The PDK used here is IHP SG13G2 with a modified .lib file: the timing, capacitance and power values were changed, while the .lef, .gds and wire RC files are unchanged. All results below are for the modified .lib, and differ from what the original PDK gives.

### src/rtl/simt_reconv_ctrl.sv
// simt_reconv_ctrl: warp PC / active-mask sequencer that splits divergent branches onto an
// external divergence stack and pops it back when the warp reaches its reconvergence PC.
module simt_reconv_ctrl #(
    parameter int LANES = 32,
    parameter int PC_WIDTH = 16,
    parameter int DEPTH = 8,
    parameter logic [PC_WIDTH-1:0] RESET_PC = '0
) (
    input  logic                         clk,
    input  logic                         rst,
    output logic [PC_WIDTH-1:0]          pc,
    output logic [LANES-1:0]             act_mask,
    output logic                         pc_valid,
    input  logic                         adv,
    input  logic                         br_valid,
    output logic                         br_ready,
    input  logic [LANES-1:0]             br_taken,
    input  logic [PC_WIDTH-1:0]          br_target_pc,
    input  logic [PC_WIDTH-1:0]          br_fall_pc,
    input  logic [PC_WIDTH-1:0]          br_reconv_pc,
    output logic                         stk_push,
    output logic                         stk_pop,
    output logic [LANES-1:0]             stk_push_mask,
    output logic [2*PC_WIDTH-1:0]        stk_push_data,
    input  logic [LANES-1:0]             stk_top_mask,
    input  logic [2*PC_WIDTH-1:0]        stk_top_data,
    input  logic                         stk_empty,
    input  logic [$clog2(DEPTH+1)-1:0]   stk_depth,
    output logic                         err_ovf,
    output logic [7:0]                   div_count
);
    localparam logic [1:0] RUN = 2'd0, PUSH_R = 2'd1, PUSH_E = 2'd2, ERR = 2'd3;
    logic [1:0] state;
    logic [PC_WIDTH-1:0] cur_reconv, tgt_pc, fall_pc, rcv_pc;
    logic [LANES-1:0] t_mask, n_mask, t, n;
    logic match, room;
    always_comb begin
        match = state == RUN && pc == cur_reconv && !stk_empty;
        pc_valid = state == RUN && !match;
        br_ready = pc_valid;
        stk_pop = !rst && match;
        stk_push = !rst && (state == PUSH_R || state == PUSH_E);
        stk_push_mask = state == PUSH_R ? act_mask : state == PUSH_E ? n_mask : '0;
        stk_push_data = state == PUSH_R ? {rcv_pc, cur_reconv} : state == PUSH_E ? {fall_pc, rcv_pc} : '0;
        t = act_mask & br_taken;
        n = act_mask & ~br_taken;
        room = int'(stk_depth) + 2 <= DEPTH;
    end
    // a divergent branch needs two free entries: reconvergence context plus the else path
    always_ff @(posedge clk) begin
        if (rst) begin
            state <= RUN;
            pc <= RESET_PC;
            act_mask <= '1;
            cur_reconv <= '1;
            err_ovf <= 1'b0;
            div_count <= '0;
        end else begin
            case (state)
                RUN: begin
                    if (match) begin
                        act_mask <= stk_top_mask;
                        pc <= stk_top_data[2*PC_WIDTH-1:PC_WIDTH];
                        cur_reconv <= stk_top_data[PC_WIDTH-1:0];
                    end else if (br_valid) begin
                        if (t == '0 || n == '0) begin
                            pc <= n == '0 ? br_target_pc : br_fall_pc;
                        end else if (room) begin
                            t_mask <= t;
                            n_mask <= n;
                            tgt_pc <= br_target_pc;
                            fall_pc <= br_fall_pc;
                            rcv_pc <= br_reconv_pc;
                            div_count <= div_count + {7'd0, div_count != 8'hff};
                            state <= PUSH_R;
                        end else begin
                            err_ovf <= 1'b1;
                            state <= ERR;
                        end
                    end else if (adv) begin
                        pc <= pc + 1'b1;
                    end
                end
                PUSH_R: state <= PUSH_E;
                PUSH_E: begin
                    act_mask <= t_mask;
                    pc <= tgt_pc;
                    cur_reconv <= rcv_pc;
                    state <= RUN;
                end
                default: state <= ERR;
            endcase
        end
    end
endmodule

### config.mk
export PLATFORM = ihp-sg13g2
export DESIGN_NAME = simt_reconv_ctrl
export DESIGN_NICKNAME = d
export VERILOG_FILES = /design/src/rtl/simt_reconv_ctrl.sv
export SDC_FILE = /design/constraint.sdc
export NUM_CORES = 1
export LEC_CHECK = 0
export ABC_CLOCK_PERIOD_IN_PS = 3280
export BUFFER_PORTS_ARGS = -buffer_cell sg13g2_buf_2
export CORE_MARGIN = 20
export CORE_UTILIZATION = 59
export CTS_CLUSTER_DIAMETER = 100
export DETAILED_ROUTE_END_ITERATION = 16
export LIB_FILES = /design/modified/sg13g2_stdcell_typ_1p20V_25C.lib
export PLACE_DENSITY = 0.92
export SYNTH_ARGS = -nofsm -noshare
export SYNTH_HDL_FRONTEND = slang
export SYNTH_SLANG_ARGS = --single-unit
### constraint.sdc
create_clock -name clk -period 3.28 [get_ports clk]
set_input_delay 0 -clock clk [delete_from_list [all_inputs] [get_ports clk]]
set_output_delay 0 -clock clk [all_outputs]
set_load 0.01 [all_outputs]
### ihp-sg13g2_excerpts/config.mk
# Excerpt of ihp-sg13g2/config.mk
# The design's config.mk overrides what is set with ?=.
export DONT_USE_CELLS += \
sg13g2_lgcp_1 \
sg13g2_sighold \
sg13g2_slgcp_1 \
sg13g2_dfrbp_2
export IO_PLACER_V ?= Metal2
export IO_PLACER_H ?= Metal3
export MIN_ROUTING_LAYER    ?= Metal2
export MAX_ROUTING_LAYER    ?= Metal5
### ihp-sg13g2_excerpts/tech.lef
# Excerpt of ihp-sg13g2/lef/sg13g2_tech.lef
LAYER Metal2
  TYPE ROUTING ;
  DIRECTION VERTICAL ;
  PITCH 0.48 ;
  WIDTH 0.20 ;
END Metal2
LAYER Metal3
  TYPE ROUTING ;
  DIRECTION HORIZONTAL ;
  PITCH 0.42 ;
  WIDTH 0.20 ;
END Metal3
LAYER Metal4
  TYPE ROUTING ;
  DIRECTION VERTICAL ;
  PITCH 0.48 ;
  WIDTH 0.20 ;
END Metal4
LAYER Metal5
  TYPE ROUTING ;
  DIRECTION HORIZONTAL ;
  PITCH 0.42 ;
  WIDTH 0.20 ;
END Metal5
# Excerpt of ihp-sg13g2/lef/sg13g2_stdcell.lef
SITE CoreSite
  CLASS CORE ;
  SIZE 0.48 BY 3.78 ;
END CoreSite
### ihp-sg13g2_excerpts/setRC.tcl
# Excerpt of ihp-sg13g2/setRC.tcl
# Resistance in kohm and capacitance in pF, per um of wire. Final timing uses extracted values instead.
set_layer_rc -layer Metal2 -resistance 2.53519E-03 -capacitance 1.69121E-04
set_layer_rc -layer Metal3 -resistance 1.54329E-03 -capacitance 1.82832E-04
set_layer_rc -layer Metal4 -resistance 6.31424E-04 -capacitance 1.66454E-04
set_layer_rc -layer Metal5 -resistance 6.84051E-04 -capacitance 8.57431E-05
set_wire_rc -signal -resistance 2.07259E-03 -capacitance 1.73072E-04
set_wire_rc -clock -resistance 2.48603E-03 -capacitance 1.44812E-04
### ihp-sg13g2_excerpts/modified/cells.lib
/* Modified .lib (not the original IHP SG13G2 values) */
/* Excerpt of the modified library that the flow read. Cells: for some kinds of gate, the type with
   the most instances after synthesis (run 1). It also covers part of the worst setup path after
   layout (run 1). Some of that path's arcs have their delay table, with only the index points near
   the path's slews and loads. The other tables are samples, cut to their first index points. Other
   cells, attributes and tables are omitted. */
/* /design/modified/sg13g2_stdcell_typ_1p20V_25C.lib (modified) */
library (sg13g2_stdcell_typ_1p20V_25C) {
  delay_model : table_lookup;
  capacitive_load_unit (1,pf);
  leakage_power_unit : "1pW";
  time_unit : "1ns";
  voltage_unit : "1V";
  nom_voltage : 1.2;
  power_lut_template (POWER_7x7ds1) {
    variable_1 : input_transition_time;
    variable_2 : total_output_net_capacitance;
  }
  lu_table_template (TIMING_DELAY_7x7ds1) {
    variable_1 : input_net_transition;
    variable_2 : total_output_net_capacitance;
  }
  power_lut_template (passive_POWER_7x1ds1) {
    variable_1 : input_transition_time;
  }
  cell (sg13g2_a22oi_1) {
    area : 10.8486;
    cell_leakage_power : 65.2665;
    pin (Y) {
      direction : "output";
      function : "!((A1*A2)+(B1*B2))";
      max_capacitance : 0.3;
      timing () {
        related_pin : "A1";
        timing_sense : negative_unate;
        timing_type : combinational;
        cell_rise (TIMING_DELAY_7x7ds1) {
          index_1 ("0.0186, 0.0966");
          index_2 ("0.001, 0.0234");
          values ( \
            "0.0648904, 0.22266", \
            "0.0984336, 0.262627" \
          );
        }
      }
    }
    pin (A1) {
      direction : "input";
      capacitance : 0.00347604;
      rise_capacitance : 0.00345024;
      fall_capacitance : 0.00350185;
    }
    pin (A2) {
      direction : "input";
      capacitance : 0.00346717;
      rise_capacitance : 0.00352471;
      fall_capacitance : 0.00340965;
    }
    pin (B1) {
      direction : "input";
      capacitance : 0.00340241;
      rise_capacitance : 0.00355606;
      fall_capacitance : 0.00324878;
    }
    pin (B2) {
      direction : "input";
      capacitance : 0.00337724;
      rise_capacitance : 0.00344824;
      fall_capacitance : 0.00330624;
    }
  }
  cell (sg13g2_and3_1) {
    area : 12.7008;
    cell_leakage_power : 115.863;
    pin (X) {
      direction : "output";
      function : "(A*B*C)";
      max_capacitance : 0.3;
      timing () {
        related_pin : "A";
        timing_sense : positive_unate;
        timing_type : combinational;
        cell_rise (TIMING_DELAY_7x7ds1) {
          index_1 ("0.0186, 0.0966, 0.174");
          index_2 ("0.001, 0.0234");
          values ( \
            "0.0809104, 0.148957", \
            "0.10953, 0.178036", \
            "0.130364, 0.200252" \
          );
        }
      }
    }
    pin (A) {
      direction : "input";
      capacitance : 0.00284001;
      rise_capacitance : 0.00283203;
      fall_capacitance : 0.00284797;
    }
    pin (B) {
      direction : "input";
      capacitance : 0.00281614;
      rise_capacitance : 0.00286331;
      fall_capacitance : 0.00276896;
    }
    pin (C) {
      direction : "input";
      capacitance : 0.00282518;
      rise_capacitance : 0.0028858;
      fall_capacitance : 0.00276455;
    }
  }
  cell (sg13g2_buf_1) {
    area : 7.2576;
    cell_leakage_power : 75.0156;
    pin (X) {
      direction : "output";
      function : "A";
      max_capacitance : 0.3;
      timing () {
        related_pin : "A";
        timing_sense : positive_unate;
        timing_type : combinational;
        cell_fall (TIMING_DELAY_7x7ds1) {
          index_1 ("0.0966, 0.174, 0.3294");
          index_2 ("0.0234, 0.039, 0.0648");
          values ( \
            "0.123658, 0.154064, 0.204037", \
            "0.142214, 0.172714, 0.22282", \
            "0.169292, 0.19971, 0.249872" \
          );
        }
      }
    }
    pin (A) {
      direction : "input";
      capacitance : 0.00176544;
      rise_capacitance : 0.00178833;
      fall_capacitance : 0.00174256;
    }
  }
  cell (sg13g2_dfrbpq_1) {
    area : 48.9888;
    cell_leakage_power : 367.572;
    pin (Q) {
      direction : "output";
      function : "IQ";
      max_capacitance : 0.3;
      timing () {
        related_pin : "CLK";
        timing_sense : non_unate;
        timing_type : rising_edge;
        cell_rise (TIMING_DELAY_7x7ds1) {
          index_1 ("0.0186, 0.0966");
          index_2 ("0.039, 0.0648");
          values ( \
            "0.256926, 0.32664", \
            "0.29404, 0.363407" \
          );
        }
      }
    }
    pin (CLK) {
      direction : "input";
      capacitance : 0.00271429;
      rise_capacitance : 0.00290996;
      fall_capacitance : 0.002486;
      internal_power () {
        rise_power (passive_POWER_7x1ds1) {
          index_1 ("0.0186, 0.0966, 0.174");
          values ( \
            "0.00751182, 0.00724914, 0.00726709" \
          );
        }
      }
    }
    pin (D) {
      direction : "input";
      capacitance : 0.00139123;
      rise_capacitance : 0.00138134;
      fall_capacitance : 0.00140113;
    }
    pin (RESET_B) {
      direction : "input";
      capacitance : 0.00498493;
      rise_capacitance : 0.00499466;
      fall_capacitance : 0.00497681;
    }
    ff (IQ,IQN) {
      clear : "RESET_B'";
      clocked_on : "CLK";
      next_state : "D";
    }
  }
  cell (sg13g2_inv_1) {
    area : 5.4432;
    cell_leakage_power : 28.3514;
    pin (Y) {
      direction : "output";
      function : "!(A)";
      max_capacitance : 0.3;
      timing () {
        related_pin : "A";
        timing_sense : negative_unate;
        timing_type : combinational;
        cell_rise (TIMING_DELAY_7x7ds1) {
          index_1 ("0.0186, 0.0966, 0.174");
          index_2 ("0.001, 0.0234");
          values ( \
            "0.0222099, 0.0916887", \
            "0.0430201, 0.137569", \
            "0.053416, 0.173912" \
          );
        }
      }
    }
    pin (A) {
      direction : "input";
      capacitance : 0.00235131;
      rise_capacitance : 0.00239374;
      fall_capacitance : 0.00230888;
    }
  }
  cell (sg13g2_mux2_1) {
    area : 18.144;
    cell_leakage_power : 187.218;
    pin (X) {
      direction : "output";
      function : "(!S*A0)+(S*A1)";
      max_capacitance : 0.3;
      timing () {
        related_pin : "A0";
        timing_sense : positive_unate;
        timing_type : combinational;
        cell_rise (TIMING_DELAY_7x7ds1) {
          index_1 ("0.0186, 0.0966, 0.174");
          index_2 ("0.001, 0.0234");
          values ( \
            "0.087094, 0.164946", \
            "0.126244, 0.204463", \
            "0.152886, 0.232089" \
          );
        }
      }
      internal_power () {
        related_pin : "S";
        rise_power (POWER_7x7ds1) {
          index_1 ("0.0186, 0.0966");
          index_2 ("0.001, 0.0234");
          values ( \
            "0.00662604, 0.00690388", \
            "0.00655936, 0.00682311" \
          );
        }
      }
    }
    pin (A0) {
      direction : "input";
      capacitance : 0.00216883;
      rise_capacitance : 0.00220195;
      fall_capacitance : 0.0021357;
    }
    pin (A1) {
      direction : "input";
      capacitance : 0.00225;
      rise_capacitance : 0.00228298;
      fall_capacitance : 0.00221701;
    }
    pin (S) {
      direction : "input";
      capacitance : 0.00393924;
      rise_capacitance : 0.00397534;
      fall_capacitance : 0.00390314;
    }
  }
  cell (sg13g2_nand2_1) {
    area : 7.2576;
    cell_leakage_power : 56.0595;
    pin (Y) {
      direction : "output";
      function : "!(A*B)";
      max_capacitance : 0.3;
      internal_power () {
        related_pin : "B";
        rise_power (POWER_7x7ds1) {
          index_1 ("0.0186, 0.0966, 0.174");
          index_2 ("0.001, 0.0234");
          values ( \
            "0.00184142, 0.0019807", \
            "0.00169741, 0.0018522", \
            "0.00180724, 0.00179398" \
          );
        }
      }
    }
    pin (A) {
      direction : "input";
      capacitance : 0.00331882;
      rise_capacitance : 0.00336679;
      fall_capacitance : 0.00327085;
    }
    pin (B) {
      direction : "input";
      capacitance : 0.00342484;
      rise_capacitance : 0.00356043;
      fall_capacitance : 0.00328923;
    }
  }
  cell (sg13g2_nand3_1) {
    area : 9.072;
    pin (Y) {
      direction : "output";
      function : "!(A*B*C)";
      max_capacitance : 0.3;
      timing () {
        related_pin : "C";
        timing_sense : negative_unate;
        timing_type : combinational;
        cell_fall (TIMING_DELAY_7x7ds1) {
          index_1 ("0.0186, 0.0966, 0.174");
          index_2 ("0.001, 0.0234, 0.039");
          values ( \
            "0.0777255, 0.261818, 0.388202", \
            "0.112734, 0.304318, 0.43138", \
            "0.135849, 0.340249, 0.468985" \
          );
        }
      }
    }
    pin (A) {
      direction : "input";
      capacitance : 0.00331174;
      rise_capacitance : 0.0033531;
      fall_capacitance : 0.00327037;
    }
    pin (B) {
      direction : "input";
      capacitance : 0.00346091;
      rise_capacitance : 0.00358215;
      fall_capacitance : 0.00333968;
    }
    pin (C) {
      direction : "input";
      capacitance : 0.00342605;
      rise_capacitance : 0.00356529;
      fall_capacitance : 0.0032868;
    }
  }
  cell (sg13g2_nand4_1) {
    area : 10.8864;
    pin (Y) {
      direction : "output";
      function : "!(A*B*C*D)";
      max_capacitance : 0.3;
      timing () {
        related_pin : "D";
        timing_sense : negative_unate;
        timing_type : combinational;
        cell_fall (TIMING_DELAY_7x7ds1) {
          index_1 ("0.0966, 0.174, 0.3294");
          index_2 ("0.001, 0.0234");
          values ( \
            "0.14796, 0.39438", \
            "0.17204, 0.426273", \
            "0.207386, 0.48146" \
          );
        }
      }
    }
    pin (A) {
      direction : "input";
      capacitance : 0.00330168;
      rise_capacitance : 0.00333784;
      fall_capacitance : 0.00326552;
    }
    pin (B) {
      direction : "input";
      capacitance : 0.00346189;
      rise_capacitance : 0.00357303;
      fall_capacitance : 0.00335074;
    }
    pin (C) {
      direction : "input";
      capacitance : 0.00348343;
      rise_capacitance : 0.00360918;
      fall_capacitance : 0.00335768;
    }
    pin (D) {
      direction : "input";
      capacitance : 0.00344924;
      rise_capacitance : 0.00358946;
      fall_capacitance : 0.00330903;
    }
  }
  cell (sg13g2_nor2_1) {
    area : 7.2576;
    cell_leakage_power : 47.2664;
    pin (Y) {
      direction : "output";
      function : "!(A+B)";
      max_capacitance : 0.3;
    }
    pin (A) {
      direction : "input";
      capacitance : 0.00252376;
      rise_capacitance : 0.00250011;
      fall_capacitance : 0.00254742;
    }
    pin (B) {
      direction : "input";
      capacitance : 0.00242282;
      rise_capacitance : 0.002484;
      fall_capacitance : 0.00236163;
    }
  }
  cell (sg13g2_nor4_1) {
    area : 10.8864;
    pin (Y) {
      direction : "output";
      function : "!(A+B+C+D)";
      max_capacitance : 0.3;
      timing () {
        related_pin : "C";
        timing_sense : negative_unate;
        timing_type : combinational;
        cell_rise (TIMING_DELAY_7x7ds1) {
          index_1 ("0.0966, 0.174");
          index_2 ("0.001, 0.0234");
          values ( \
            "0.109409, 0.351348", \
            "0.124692, 0.373381" \
          );
        }
      }
    }
    pin (A) {
      direction : "input";
      capacitance : 0.002479;
      rise_capacitance : 0.00245049;
      fall_capacitance : 0.0025075;
    }
    pin (B) {
      direction : "input";
      capacitance : 0.00249249;
      rise_capacitance : 0.00248491;
      fall_capacitance : 0.00250006;
    }
    pin (C) {
      direction : "input";
      capacitance : 0.00246703;
      rise_capacitance : 0.00247852;
      fall_capacitance : 0.00245554;
    }
    pin (D) {
      direction : "input";
      capacitance : 0.00235105;
      rise_capacitance : 0.0024273;
      fall_capacitance : 0.00227481;
    }
  }
  cell (sg13g2_o21ai_1) {
    area : 9.072;
    cell_leakage_power : 94.98;
    pin (Y) {
      direction : "output";
      function : "!((A1+A2)*B1)";
      max_capacitance : 0.3;
      timing () {
        related_pin : "A2";
        timing_sense : negative_unate;
        timing_type : combinational;
        cell_rise (TIMING_DELAY_7x7ds1) {
          index_1 ("0.174, 0.3294, 0.6408");
          index_2 ("0.001, 0.0234, 0.039, 0.0648");
          values ( \
            "0.0966024, 0.255248, 0.351512, 0.509513", \
            "0.12311, 0.312828, 0.414765, 0.574952", \
            "0.162233, 0.40476, 0.525459, 0.700834" \
          );
        }
      }
    }
    pin (A1) {
      direction : "input";
      capacitance : 0.0034727;
      rise_capacitance : 0.00356811;
      fall_capacitance : 0.00337729;
    }
    pin (A2) {
      direction : "input";
      capacitance : 0.00344082;
      rise_capacitance : 0.00363337;
      fall_capacitance : 0.00324827;
    }
    pin (B1) {
      direction : "input";
      capacitance : 0.00330592;
      rise_capacitance : 0.00339861;
      fall_capacitance : 0.00321323;
    }
  }
  cell (sg13g2_or4_1) {
    area : 14.5152;
    cell_leakage_power : 79.4298;
    pin (X) {
      direction : "output";
      function : "(A+B+C+D)";
      max_capacitance : 0.3;
      timing () {
        related_pin : "A";
        timing_sense : positive_unate;
        timing_type : combinational;
        cell_rise (TIMING_DELAY_7x7ds1) {
          index_1 ("0.0186, 0.0966, 0.174");
          index_2 ("0.001, 0.0234");
          values ( \
            "0.075656, 0.153654", \
            "0.123906, 0.201732", \
            "0.157247, 0.236457" \
          );
        }
      }
    }
    pin (A) {
      direction : "input";
      capacitance : 0.00245846;
      rise_capacitance : 0.00247097;
      fall_capacitance : 0.00244595;
    }
    pin (B) {
      direction : "input";
      capacitance : 0.00237229;
      rise_capacitance : 0.00240564;
      fall_capacitance : 0.00233896;
    }
    pin (C) {
      direction : "input";
      capacitance : 0.00234117;
      rise_capacitance : 0.0023896;
      fall_capacitance : 0.00229275;
    }
    pin (D) {
      direction : "input";
      capacitance : 0.00226318;
      rise_capacitance : 0.00236224;
      fall_capacitance : 0.00216411;
    }
  }
  cell (sg13g2_tiehi) {
    area : 7.2576;
    cell_leakage_power : 46.4529;
    pin (L_HI) {
      direction : "output";
      function : "1";
    }
  }
  cell (sg13g2_xor2_1) {
    area : 14.5152;
    cell_leakage_power : 162.639;
    pin (X) {
      direction : "output";
      function : "(A^B)";
      max_capacitance : 0.3;
      timing () {
        related_pin : "B";
        timing_sense : non_unate;
        timing_type : combinational;
        cell_fall (TIMING_DELAY_7x7ds1) {
          index_1 ("0.174, 0.3294");
          index_2 ("0.001, 0.0234, 0.039");
          values ( \
            "0.127512, 0.313425, 0.413727", \
            "0.164731, 0.399433, 0.516263" \
          );
        }
      }
    }
    pin (A) {
      direction : "input";
      capacitance : 0.00459622;
      rise_capacitance : 0.00465092;
      fall_capacitance : 0.0045415;
    }
    pin (B) {
      direction : "input";
      capacitance : 0.00410849;
      rise_capacitance : 0.00417342;
      fall_capacitance : 0.00404356;
    }
  }
}
The following results are with the modified .lib, not the original.
# Word level (Yosys, flattened, before mapping)
# Cells that the tools add are included.
dict set report totals {
  reg_bits 187
  input_bits 153
  out_inout_bits 125
  word_cells 71
}
dict set report classes {
  add_sub_neg 3
  order_cmp 1
  eq_ne 10
  mux 19
  bitwise 7
  n_reduce_logical 20
}
# cell count
set op_table {}
lappend op_table {{2-to-1 mux 32 bit} 5}
lappend op_table {{2-to-1 mux 16 bit} 6}
lappend op_table {{AND 32 bit} 2}
lappend op_table {{logical NOT 32 bit} 2}
lappend op_table {{case mux 16 bit (2 select lines)} 2}
lappend op_table {{case mux 32 bit (2 select lines)} 1}
lappend op_table {{NOT 32 bit} 1}
lappend op_table {{adder 16 x 1 -> 16 bit, second input constant} 1}
lappend op_table {{== test 16 bit} 1}
lappend op_table {{AND reduction 5 bit} 2}
lappend op_table {{adder 8 x 1 -> 8 bit} 1}
lappend op_table {{2-to-1 mux 2 bit} 4}
lappend op_table {{inequality test 2 bit, second input constant} 4}
lappend op_table {{inequality test 8 bit, second input constant} 1}
lappend op_table {{case mux 2 bit (3 select lines)} 1}
lappend op_table {{AND reduction 3 bit} 2}
lappend op_table {{AND reduction 6 bit} 1}
lappend op_table {{adder 4 x 2 -> 5 bit, second input constant} 1}
lappend op_table {{less-or-equal comparator 5 x 4 -> 1 bit, second input constant} 1}
lappend op_table {{logical AND 1 bit} 5}
lappend op_table {{inequality test 4 x 3 -> 1 bit, second input constant} 1}
lappend op_table {{inequality test 4 bit, second input constant} 1}
lappend op_table {{NOT 1 bit} 4}
lappend op_table {{logical NOT 1 bit} 3}
lappend op_table {{other kinds (6)} 7}

# Longest topological paths before layout
# Gate-level depths: netlist (run 1).
dict set report depth {
  ltp_word 8
  ltp_mapped 13
  mapped_depth_nobuf 8
}

# Worst setup path before layout (run 1)
# No wires, ideal clock.
dict set report synth_timing {
  path_kind {register -> register}
  start {register pc[0]}
  end {register pc[0]}
  setup_time_ps 139
  t_arrival_ps 1480
  t_required_ps 3141
  path_slack_ps 1661
  path_stages_with_launch 13
  n_path_buf 4
  period_less_slack_ps 1619
  cell_sequence {dfrbpq_1 > buf_8 > xor2_1 > nor4_1 > nand4_1 > o21ai_1 > buf_4 > inv_8 > o21ai_1 > buf_8 > nand2_2 > buf_8 > a221oi_1}
}
dict set report synth_via {
  elab_chain_cells 5
  elab_cells_between_ends 11
  cone_classes {add/sub (1); eq/ne (3); mux (4); reduce/logical (3)}
}
# item line
set synth_rtl {}
lappend synth_rtl {{from (decl)} 11} ;# output logic [PC_WIDTH-1:0] pc,
lappend synth_rtl {{from (signal assigned)} 63} ;# pc <= stk_top_data[2*PC_WIDTH-1:PC_WIDTH];
lappend synth_rtl {{from (signal assigned)} 67} ;# pc <= n == '0 ? br_target_pc : br_fall_pc;
lappend synth_rtl {{from (signal assigned)} 81} ;# pc <= pc + 1'b1;
lappend synth_rtl {{adder 16 x 1 -> 16 bit / == test 16 bit (equally long branches)} {81, 38}}
lappend synth_rtl {{2-to-1 mux 16 bit / logical AND 1 bit (equally long branches)} {80, 38}}
lappend synth_rtl {{2-to-1 mux 16 bit / logical AND 1 bit (equally long branches)} {65, 38}}
lappend synth_rtl {{2-to-1 mux 16 bit, or another cell as far along} 61} ;# if (match) begin
lappend synth_rtl {{case mux 16 bit (2 select lines) / AND reduction 3 bit (equally long branches)} --}
# Several ways; a longest one is shown, not always the timed one. The select of a mux whose other input is x is not followed.
# A chain may end at the register's enable or synchronous reset.

# Final worst setup path (run 1)
dict set report layout_timing {
  start {register pc[4]}
  end {register cur_reconv[4]}
}
dict set report layout_via {
  elab_chain_cells 5
}
# item line
set layout_rtl {}
lappend layout_rtl {{== test 16 bit} 38} ;# match = state == RUN && pc == cur_reconv && !stk_empty;
lappend layout_rtl {{logical AND 1 bit (2 in a row)} 38}
lappend layout_rtl {{inequality test 2 bit (no source line)} --}
lappend layout_rtl {{AND reduction 2 bit (no source line)} --}
lappend layout_rtl {{to (signal assigned)} 64} ;# cur_reconv <= stk_top_data[PC_WIDTH-1:0];
lappend layout_rtl {{to (signal assigned)} 88} ;# cur_reconv <= rcv_pc;
lappend layout_rtl {{to (decl)} 34} ;# logic [PC_WIDTH-1:0] cur_reconv, tgt_pc, fall_pc, rcv_pc;
# Every way passes these cells.

# Use of the excerpt's cells after synthesis (run 1)
# cell_type count area_um2
set synth_cells_by_type {}
lappend synth_cells_by_type {nand2_1 206 1495.1}
lappend synth_cells_by_type {dfrbpq_1 187 9160.9}
lappend synth_cells_by_type {mux2_1 102 1850.7}
lappend synth_cells_by_type {nand3_1 94 852.8}
lappend synth_cells_by_type {o21ai_1 85 771.1}
lappend synth_cells_by_type {inv_1 81 440.9}
lappend synth_cells_by_type {a22oi_1 77 835.3}
lappend synth_cells_by_type {buf_1 54 391.9}
lappend synth_cells_by_type {nand4_1 23 250.4}
lappend synth_cells_by_type {nor2_1 20 145.2}
lappend synth_cells_by_type {xor2_1 19 275.8}
lappend synth_cells_by_type {and3_1 11 139.7}
lappend synth_cells_by_type {nor4_1 11 119.8}
lappend synth_cells_by_type {or4_1 5 72.6}
lappend synth_cells_by_type {tiehi 1 7.3}
lappend synth_cells_by_type {{other types (18)} 171 1863.4}
lappend synth_cells_by_type {{all cells} 1147 18672.7}

# Worst setup path after layout (run 1), arc by arc
# Loads are pin plus wire capacitance. Wire resistance can move a delay away from a plain table lookup.
dict set report layout_path_start {
  path_kind {register -> register}
  launch_clk_at_ns 0.2886
}
# cell_type pins edge_in_out wire_delay_in_ns input_transition_ns fanout output_load_pF arc_delay_ns t_out_ns
set layout_arcs {}
lappend layout_arcs {dfrbpq_1 {CLK to Q} {rise to rise} 0.0000 0.0250 8 0.0522 0.2952 0.5837}
lappend layout_arcs {xor2_1 {B to X} {rise to fall} 0.0009 0.2093 1 0.0099 0.2142 0.7987}
lappend layout_arcs {nor4_1 {C to Y} {fall to rise} 0.0001 0.1531 1 0.0067 0.1833 0.9821}
lappend layout_arcs {nand4_1 {D to Y} {rise to fall} 0.0001 0.1596 3 0.0150 0.3258 1.3080}
lappend layout_arcs {o21ai_1 {A2 to Y} {fall to rise} 0.0002 0.2824 5 0.0380 0.3887 1.6970}
lappend layout_arcs {nand2_1 {B to Y} {rise to fall} 0.0005 0.3670 7 0.0328 0.4136 2.1111}
lappend layout_arcs {buf_1 {A to X} {fall to fall} 0.0001 0.3167 8 0.0536 0.2249 2.3361}
lappend layout_arcs {buf_1 {A to X} {fall to fall} 0.0016 0.1494 7 0.0426 0.1731 2.5108}
lappend layout_arcs {nand2_1 {B to Y} {fall to rise} 0.0010 0.1196 1 0.0105 0.1270 2.6388}
lappend layout_arcs {nand3_1 {C to Y} {rise to fall} 0.0001 0.0963 1 0.0098 0.1879 2.8268}
dict set report layout_path_end {
  t_arrival_ns 2.8269
  t_required_ns 3.4071
  path_slack_ns 0.5802
}

The following results are with the modified .lib, not the original.
==> impl_metrics.yaml, run 1 <==
outcome:
  outcome: "finished, violations left"
  violations: "max-fanout violations"
final_layout:
  area_growth_pct: 35.4
  drive_gt1_share_pct: 19.3
  n_fill_cell: 1080
  layout.nets: 1902
  post-route-util_pct: 81.9
  seq_area_um2: 9160
  multi_input_area_um2: 8080
  antenna_cells: 0
yosys:
  syn_area_um2: 18700
  synth-compound-area-share_pct: 11.5
  synth_area_leaders: "dfrbpq_1, mux2_1, nand2_1"
  yosys_most_used_dff: "dfrbpq_1"
  synth_comb_area_leader: "simple AND/OR/NAND/NOR gates"
  syn_avg_cell_area_um2: 16.3
  yosys.area.top_type: "dfrbpq_1"
  synth_top_area_share_pct: 49.1
  yosysMostFrequentCell: "nand2_1"
  ys_ff_latch: 187
  syn_inst: 1147
  ys_warn_count: 1
  ys_seq_area_share_pct: 49.1
  synth_mux_area_share_pct: 9.91
  yosys-top-cells-count: "nand2_1, dfrbpq_1, mux2_1"
  synth_xor_area_share_pct: 1.79
  synthSimpleGateAreaFrac_pct: 20.1
  synthDistinctLibCells: 33
timing:
  final-max-slew-violation-count: 0
  slew_headroom_pct: 75.6
  tightest_slew_ns: 0.612
  hold-worst-slack_ns: 0.0399
  finalSetupViolations: 0
  max_freq_mhz: 370
  drv_fanout: 1
  setup_tns_ns: 0
  hold_viol_final: 0
  final.min_clock_period_ns: 2.70
  final.period_utilization_pct: 82.3
  finClkSkew_ns: 0.00959
  rsz0062_at_grt: "no"
global_routing:
  grtUsagemetal2_pct: 42.6
  antenna_found_initial: 0
  grt_overflow: 0
  grt_pass1_wl_mm: 85.4
  use_metal3_pct: 21.4
  grt_use_metal4_pct: 2.01
  grt_max_degree: 17
  gr-usage-all-layers_pct: 15.9
  grt_pass1_vias: 10900
  top_usage_layer: "Metal2"
clock_network:
  cts_buffers: 49
  cts.clk_slew.worst_paths_ns: 0.03
  cts_tree: "done"
  cts.sinks: 187
  insertion_delay_ns: 0.29
  cts_setup_buffers: 0
  root_buffer: "buf_8"
  htreeDepth: 5
  ctsLongestPathBuffers: 3
setup_path:
  crit_fanout: 8
  crit_type: "reg -> reg"
  crit_required_ns: 3.41
  cp.arrival_ns: 2.83
  startpoint_type: "flip-flop"
  end_kind: "flip-flop"
route:
  antenna_left: 0
  drt_first_pass_iters: 5
  wl_per_cell_um: 33.0
  route.metal3.wl_mm: 22.4
  viasPerCell: 6.40
  drt-initial-drc-count: 1052
  via_count: 11200
  routedLengthmetal2_mm: 28.8
  metal4_length_mm: 6.35
  drt_drc_violations_left: 0
  drt_wl_total_mm: 57.8
placed_design:
  place_congestion: 0.601
  hpwlAfterDp_mm: 41.0
  io_buffers: 277
die:
  die_y_um: 218
  top_level_ports: 278
  die_area_um2: 47500
  dieWidth_um: 218
  core_um2: 30900
  start_util_pct: 60.5
  rows: 46
  taps: 0
power_and_ir_drop:
  combPwrFrac_pct: 18.0
  ir_drop_uv: 3320
  powerDensity_nw_per_um2: 218
  power.share.switching_pct: 27.9
  power_leakage_nw: 426
  clockPowerShare_pct: 32.8
  internal_power_mw: 3.98
  seqPwrFrac_pct: 49.3
  p_sw_mw: 1.54
min_path:
  hold_path.class: "in -> reg"
flow_run:
  maxCapViolCount: 0
-- state kept, by name (all words and copies together), names as in the netlist --
register and flops:
rcv_pc 16, n_mask 32, tgt_pc 16, fall_pc 16
act_mask 32, cur_reconv 16, pc 16, t_mask 32
div_count 8, err_ovf 1, state 2
-- worst paths after layout --
path                                    from             to  slack (ns)  cells after the start
worst max-delay path                   pc[4]  cur_reconv[4]        0.58                      9
worst min-delay path            br_taken[28]     n_mask[28]        0.04                      3
worst max register to register         pc[4]  cur_reconv[4]        0.58                      9
worst min register to register    t_mask[30]     t_mask[30]        0.29                      2
-- worst max-delay path, cell delays in order, from the launching register on --
cell and delay, ns:
dfrbpq_1 0.30, xor2_1 0.21, nor4_1 0.18, nand4_1 0.33
o21ai_1 0.39, nand2_1 0.41, buf_1 0.22, buf_1 0.17
nand2_1 0.13, nand3_1 0.19
-- power by group through the flow --
stage | logic (mW) | clock network [mW] | registers [mW]
floorplan | 0.568 | 0 | 2.61
global placement | 0.838 | 0 | 2.70
detailed placement | 0.871 | 0 | 2.71
CTS | 0.939 | 1.79 | 2.70
global route | 1.08 | 1.90 | 2.75
finish | 0.993 | 1.81 | 2.72
-- per-stage QoR --
step / setup WS, ns / cells / total power, mW / cell area, um^2
floorplan: 1.66 / 1333 / 3.18 / 20000
global placement: 0.910 / 1618 / 3.53 / 22400
detailed placement: 0.772 / 1618 / 3.58 / 22400
CTS: 0.762 / 1752 / 5.43 / 25300
global route: 0.430 / 1752 / 5.73 / 25300
finish: 0.580 / 1752 / 5.52 / 25300
-- layout by cell type, fill, tap and decap left out --
cell type	count
nor4_1	11
mux2_1	102
nor2_1	20
nand2_2	1
xnor2_1	4
and3_1	11
buf_2	281
nor2b_1	10
and4_1	4
or3_1	1
tiehi	187
a22oi_1	77
buf_1	110
dfrbpq_1	187
dlygate4sd3_1	80
nand2_1	206
a21oi_1	15
a221oi_1	17
nand2b_1	36
nor3_1	9
nor4_2	1
and2_1	5
or4_1	5
or2_1	2
o21ai_1	85
buf_8	33
inv_8	1
xor2_1	19
nand3_1	94
nand4_1	23
nand3b_1	1
a21o_1	12
buf_16	16
buf_4	5
inv_1	81
-- area by class of cell --
cell class,count,share of cell area (%)
clock buffer,54,6.23
inverter,82,1.82
multi-input combinational,771,32.0
sequential,187,36.2
tie,187,5.37
timing repair buffer,471,18.4
-- cell families after synthesis --
kind of cell	after synthesis
flip-flops	187
buffers and inverters	188
XOR/XNOR	23
other	1
AO/OA/AOI/OAI	206
multiplexers	102
AND/OR/NAND/NOR	440
-- per-layer routing --
layer / part of all wire (%) / up-vias
Metal5: 0.52 / -
Metal4: 11 / 29
Metal3: 39 / 872
Metal2: 50 / 5185
Metal1: - / 5127
-- repair_timing --
item                                   4_1_cts  5_1_grt
hold buffers                                80        0
resized for setup                            0        0
endpoints found under the hold margin      104        0
No activity file was read; power rests on OpenSTA's default activity.
==> run 2, diff against run 1 <==
==> config.mk (replaced) <==
export PLATFORM = ihp-sg13g2
export DESIGN_NAME = simt_reconv_ctrl
export DESIGN_NICKNAME = d
export VERILOG_FILES = /design/src/rtl/simt_reconv_ctrl.sv
export SDC_FILE = /design/constraint.sdc
export NUM_CORES = 1
export LEC_CHECK = 0
export ABC_AREA = 1
export ABC_CLOCK_PERIOD_IN_PS = 2500
export BUFFER_PORTS_ARGS = -buffer_cell sg13g2_buf_2
export CORE_MARGIN = 20
export CORE_UTILIZATION = 55
export CTS_CLUSTER_DIAMETER = 100
export DETAILED_ROUTE_END_ITERATION = 16
export LIB_FILES = /design/modified/sg13g2_stdcell_typ_1p20V_25C.lib
export PLACE_DENSITY = 0.87
export SYNTH_ARGS = -nofsm -noshare
export SYNTH_HDL_FRONTEND = slang
export SYNTH_SLANG_ARGS = --single-unit
==> constraint.sdc (replaced) <==
create_clock -name clk -period 2.5 [get_ports clk]
set_input_delay 0 -clock clk [delete_from_list [all_inputs] [get_ports clk]]
set_output_delay 0 -clock clk [all_outputs]
set_load 0.01 [all_outputs]
The following results are with the modified .lib, not the original.
==> impl_metrics.yaml, run 2 <==
clock_network:
  cts_hold_buf: 134
  ctsLongestPathBuffers: 3
  cts_resized: 0
  htreeDepth: 5
  cts.sinks: 187
  insertion_delay_ns: 0.29
  root_buffer: "buf_8"
  cts.clk_slew.worst_paths_ns: 0.03
  cts_buffers: 49
  cts_tree: "done"
  cts_setup_buffers: 0
final_layout:
  final_cells: 1870
  seq_area_um2: 9160
  largestRegisters: "act_mask (32), n_mask (32), t_mask (32)"
  antenna_cells: 0
  mostFrequentLayoutCells: "buf_2, dfrbpq_1, tiehi"
  n_fill_cell: 1234
  multi_input_area_um2: 8060
  drive_gt1_share_pct: 19.7
  area_growth_pct: 40.7
  final_common_cell: "buf_2"
  layout.nets: 2020
min_path:
  holdPathStages: 7
  min_from: "stk_top_data[29]"
  hold_path.class: "in -> reg"
  holdPathEnd: "pc[13]"
setup_path:
  reg2reg_depth: 15
  critical-path-max-stage-delay_ns: 0.23
  startpoint_type: "flip-flop"
  reg2reg_from: "act_mask[2]"
  crit_fanout: 8
  end_kind: "flip-flop"
  cp.arrival_ns: 2.45
  rrSetupSlack_ns: 0.22
  crit_required_ns: 2.67
  worst_r2r_endpoint: "n_mask[27]"
  cp_common_cell: "nor2_1"
  crit_family: "simple AND/OR/NAND/NOR gates"
  crit_type: "reg -> reg"
  crit_slowest_cell: "nor3_1"
  path_cells: "inv_1, nor2_1, nor2_1, and4_1, nand3_1, nor2_1, nor2_1, o21ai_1, nor2_1, inv_4, nor3_1, buf_2, buf_2, buf_1, mux2_1"
  cp_num_buf_inv: 5
route:
  via_count: 11400
  route.metal3.wl_mm: 23.8
  wl_per_cell_um: 31.3
  antenna_left: 0
  drt-initial-drc-count: 1013
  metal4_length_mm: 6.37
  viasPerCell: 6.09
  routedLengthmetal2_mm: 28.3
  drt_first_pass_iters: 5
  drt_wl_total_mm: 58.5
  drt_drc_violations_left: 0
yosys:
  yosys-top-cells-count: "dfrbpq_1, nor2_1, a21oi_1"
  yosys_most_used_dff: "dfrbpq_1"
  synth_mux_area_share_pct: 10.1
  ys_seq_area_share_pct: 48.7
  yosys.area.top_type: "dfrbpq_1"
  syn_inst: 1193
  synth_area_leaders: "dfrbpq_1, mux2_1, a21oi_1"
  synth_top_area_share_pct: 48.7
  synthSimpleGateAreaFrac_pct: 18.2
  syn_avg_cell_area_um2: 15.8
  yosysMostFrequentCell: "dfrbpq_1"
  synth-compound-area-share_pct: 13.7
  synth_comb_area_leader: "simple AND/OR/NAND/NOR gates"
  ys_ff_latch: 187
  syn_area_um2: 18800
  synthDistinctLibCells: 35
  synth_xor_area_share_pct: 0.849
  ys_warn_count: 1
power_and_ir_drop:
  clockPowerShare_pct: 29.3
  power.share.switching_pct: 29.5
  p_sw_mw: 2.39
  power_leakage_nw: 494
  ir_drop_uv: 2790
  combPwrFrac_pct: 22.4
  seqPwrFrac_pct: 48.3
  powerDensity_nw_per_um2: 306
  internal_power_mw: 5.71
timing:
  tightest_slew_ns: 0.414
  max_freq_mhz: 439
  final.period_utilization_pct: 91.1
  rsz0062_at_grt: "no"
  hold_viol_final: 0
  setup_tns_ns: 0
  slew_headroom_pct: 83.5
  finClkSkew_ns: 0.00986
  finalSetupViolations: 0
  final-max-slew-violation-count: 0
  final.min_clock_period_ns: 2.28
  drv_fanout: 1
global_routing:
  use_metal3_pct: 21.2
  gr-usage-all-layers_pct: 15.0
  grt_max_degree: 17
  grt_pass1_wl_mm: 85.4
  grt_overflow: 0
  grt_use_metal4_pct: 2.80
  grtUsagemetal2_pct: 38.1
  top_usage_layer: "Metal2"
  grt_pass1_vias: 11000
  antenna_found_initial: 0
placed_design:
  place_congestion: 0.607
  io_buffers: 277
  post-place-cells: 1682
  hpwlAfterDp_mm: 40.4
die:
  top_level_ports: 278
  dieWidth_um: 225
  die_area_um2: 50600
  rows: 48
  die_y_um: 225
  taps: 0
  start_util_pct: 56.2
  core_um2: 33400
outcome:
  violations: "max-fanout violations"
  outcome: "finished, violations left"
flow_run:
  maxCapViolCount: 0
-- run 2: final cells by class --
class                           instances  area share (%)
Clock buffer                           54            5.96
Inverter                              151            3.16
Timing Repair Buffer                  517            20.7
Tie cell                              187            5.13
Multi-Input combinational cell        774            30.5
Sequential cell                       187            34.6
-- run 2: stage by stage --
stage | setup WS (ns) | cell area [um^2] | power (mW) | utilization (%) | hold slack [ns]
after global placement | 0.447 | 22700 | 5.41 | 67.9 | 0.189
final | 0.222 | 26500 | 8.10 | 79.2 | 0.0686
after floorplan | 0.950 | 20200 | 4.73 | - | 0.127
after detailed placement | 0.399 | 22700 | 5.48 | 67.9 | 0.192
after global routing | 0.0534 | 26500 | 8.44 | 79.2 | 0.0707
after CTS | 0.356 | 26500 | 7.94 | 79.2 | 0.0316
-- run 2: worst register-to-register path: cells and delay by family (launching register included) --
family          cells  stage delay, ns
mux                 1            0.22
flops               1            0.22
buf+inv             5            0.61
compound gates      1            0.08
simple gates        8            1.01
-- run 2: cells by family after synthesis --
logic type / after synthesis
XOR/XNOR: 11
other: 1
buffers and inverters: 231
AO/OA/AOI/OAI: 273
AND/OR/NAND/NOR: 385
multiplexers: 105
flip-flops: 187
-- run 2: per-layer routing --
layer / up-vias / part of all wire [%]
Metal5: - / 0.012
Metal4: 4 / 11
Metal3: 775 / 41
Metal2: 5323 / 48
Metal1: 5283 / -
-- run 2: how the worst max path moves through the flow --
stage                    to  cells past startpoint         start
2_1_floorplan     t_mask[0]                     15         pc[1]
3_3_place_gp         pc[12]                     13  act_mask[16]
3_5_place_dp     fall_pc[6]                     15   act_mask[0]
4_1_cts        act_mask[25]                     12        pc[12]
5_1_grt          fall_pc[6]                     15   act_mask[2]
6_report         n_mask[27]                     15   act_mask[2]
-- run 2: power groups by stage --
stage	clock network [mW]	logic (mW)	registers, mW
after global routing	2.50	1.97	3.97
final	2.38	1.81	3.91
after detailed placement	0	1.59	3.89
after CTS	2.35	1.72	3.88
after global placement	0	1.54	3.86
after floorplan	0	1.00	3.73
==> run 3, diff against run 2 <==
--- a/config.mk
+++ b/config.mk
@@ -14,6 +14,7 @@
 export DETAILED_ROUTE_END_ITERATION = 16
 export LIB_FILES = /design/modified/sg13g2_stdcell_typ_1p20V_25C.lib
 export PLACE_DENSITY = 0.87
+export RECOVER_POWER = 25
 export SYNTH_ARGS = -nofsm -noshare
 export SYNTH_HDL_FRONTEND = slang
 export SYNTH_SLANG_ARGS = --single-unit
The following results are with the modified .lib, not the original.
==> impl_metrics.yaml, run 3 (same netlist as run 2, synthesis figures left out) <==
timing:
  final.min_clock_period_ns: 2.33
  setup_tns_ns: 0
  hold_viol_final: 0
  hold-worst-slack_ns: 0.0660
  max_freq_mhz: 430
  drv_fanout: 1
  final-max-slew-violation-count: 0
  tightest_slew_ns: 0.426
  finalSetupViolations: 0
  final.period_utilization_pct: 93.0
  slew_headroom_pct: 83.0
  finClkSkew_ns: 0.00975
  rsz0062_at_grt: "no"
route:
  viasPerCell: 6.14
  wl_per_cell_um: 31.3
  metal4_length_mm: 6.18
  drt-initial-drc-count: 1084
  drt_drc_violations_left: 0
  drt_wl_total_mm: 58.4
  via_count: 11500
  route.metal3.wl_mm: 23.9
  antenna_left: 0
  drt_first_pass_iters: 5
  routedLengthmetal2_mm: 28.4
placed_design:
  hpwlAfterDp_mm: 40.4
  io_buffers: 277
  place_area_um2: 22700
  place_congestion: 0.607
power_and_ir_drop:
  ir_drop_uv: 2790
  total_power_mw: 8.07
  powerDensity_nw_per_um2: 306
  power_leakage_nw: 492
final_layout:
  postLayoutCellArea_um2: 26300
  drive_gt1_share_pct: 15.5
  largestRegisters: "act_mask (32), n_mask (32), t_mask (32)"
  area_growth_pct: 40.0
  mostFrequentLayoutCells: "buf_2, dfrbpq_1, tiehi"
  antenna_cells: 0
  layout.nets: 2020
  final_common_cell: "buf_2"
  post-route-util_pct: 78.7
setup_path:
  critical-path-max-stage-delay_ns: 0.23
  crit_slowest_cell: "nor3_1"
  end_kind: "flip-flop"
  startpoint_type: "flip-flop"
  crit_type: "reg -> reg"
  cp_common_cell: "nor2_1"
  path_cells: "inv_1, nor2_1, nor2_1, and4_1, nand3_1, nor2_1, nor2_1, o21ai_1, nor2_1, inv_4, nor3_1, buf_2, buf_2, buf_1, mux2_1"
  crit_required_ns: 2.67
  cp.arrival_ns: 2.49
  crit_fanout: 8
clock_network:
  cts_resized: 0
  insertion_delay_ns: 0.29
  cts_tree: "done"
  root_buffer: "buf_8"
  cts.clk_slew.worst_paths_ns: 0.02
  ctsLongestPathBuffers: 3
  htreeDepth: 5
  cts_setup_buffers: 0
  cts_buffers: 49
  cts.sinks: 187
  cts_hold_buf: 134
die:
  start_util_pct: 56.2
  rows: 48
  taps: 0
  core_um2: 33400
  die_y_um: 225
  dieWidth_um: 225
  top_level_ports: 278
  die_area_um2: 50600
flow_run:
  maxCapViolCount: 0
min_path:
  hold_path.class: "in -> reg"
outcome:
  violations: "max-fanout violations"
  outcome: "finished, violations left"
global_routing:
  grt_max_degree: 17
  grt_overflow: 0
  gr-usage-all-layers_pct: 15.0
  grt_pass1_vias: 11000
  antenna_found_initial: 0
  grt_pass1_wl_mm: 85.4
## run 3: metrics by stage
step	instances	setup WS, ns
after detailed placement	1682	0.399
after CTS	1870	0.356
after global routing	1870	0.0535
after floorplan	1379	0.950
after global placement	1682	0.447
final	1870	0.175
## run 3: final cells by class
type / count / area (um^2)
clock buffers: 54 / 1580
fillers: 1287 / 7110
inverters: 151 / 836
multi-input cells: 774 / 8060
flip-flops and latches: 187 / 9160
tie cells: 187 / 1360
repair buffers: 517 / 5340
## run 3: critical path: cells and delay by family (launching register included)
kind | cells | cell delay, ns
AND/OR/NAND/NOR | 8 | 1.05
buffers and inverters | 5 | 0.63
multiplexers | 1 | 0.22
flip-flops | 1 | 0.21
AO/OA/AOI/OAI | 1 | 0.08
## run 3: metal layers
layer   vias up  global-route usage, %  share of wire [%]
Metal4        6                   2.80                 11
Metal2     5415                   38.1                 49
Metal3      770                   21.2                 41
Metal5        -                      0              0.015
Metal1     5291                      -                  -
## run 3: where the power goes
part | internal (mW) | switching, mW
Combinational | 0.746 | 1.04
Sequential | 3.47 | 0.446
Clock | 1.47 | 0.901
Total | 5.69 | 2.38
## run 3: final timing paths
path | start | end | slack (ns) | cells past startpoint
hold reg to reg | tgt_pc[7] | tgt_pc[7] | 0.30 | 2
setup reg to reg | act_mask[2] | n_mask[27] | 0.17 | 15
setup / recovery | act_mask[2] | n_mask[27] | 0.17 | 15
hold / removal | stk_top_data[16] | pc[0] | 0.07 | 6
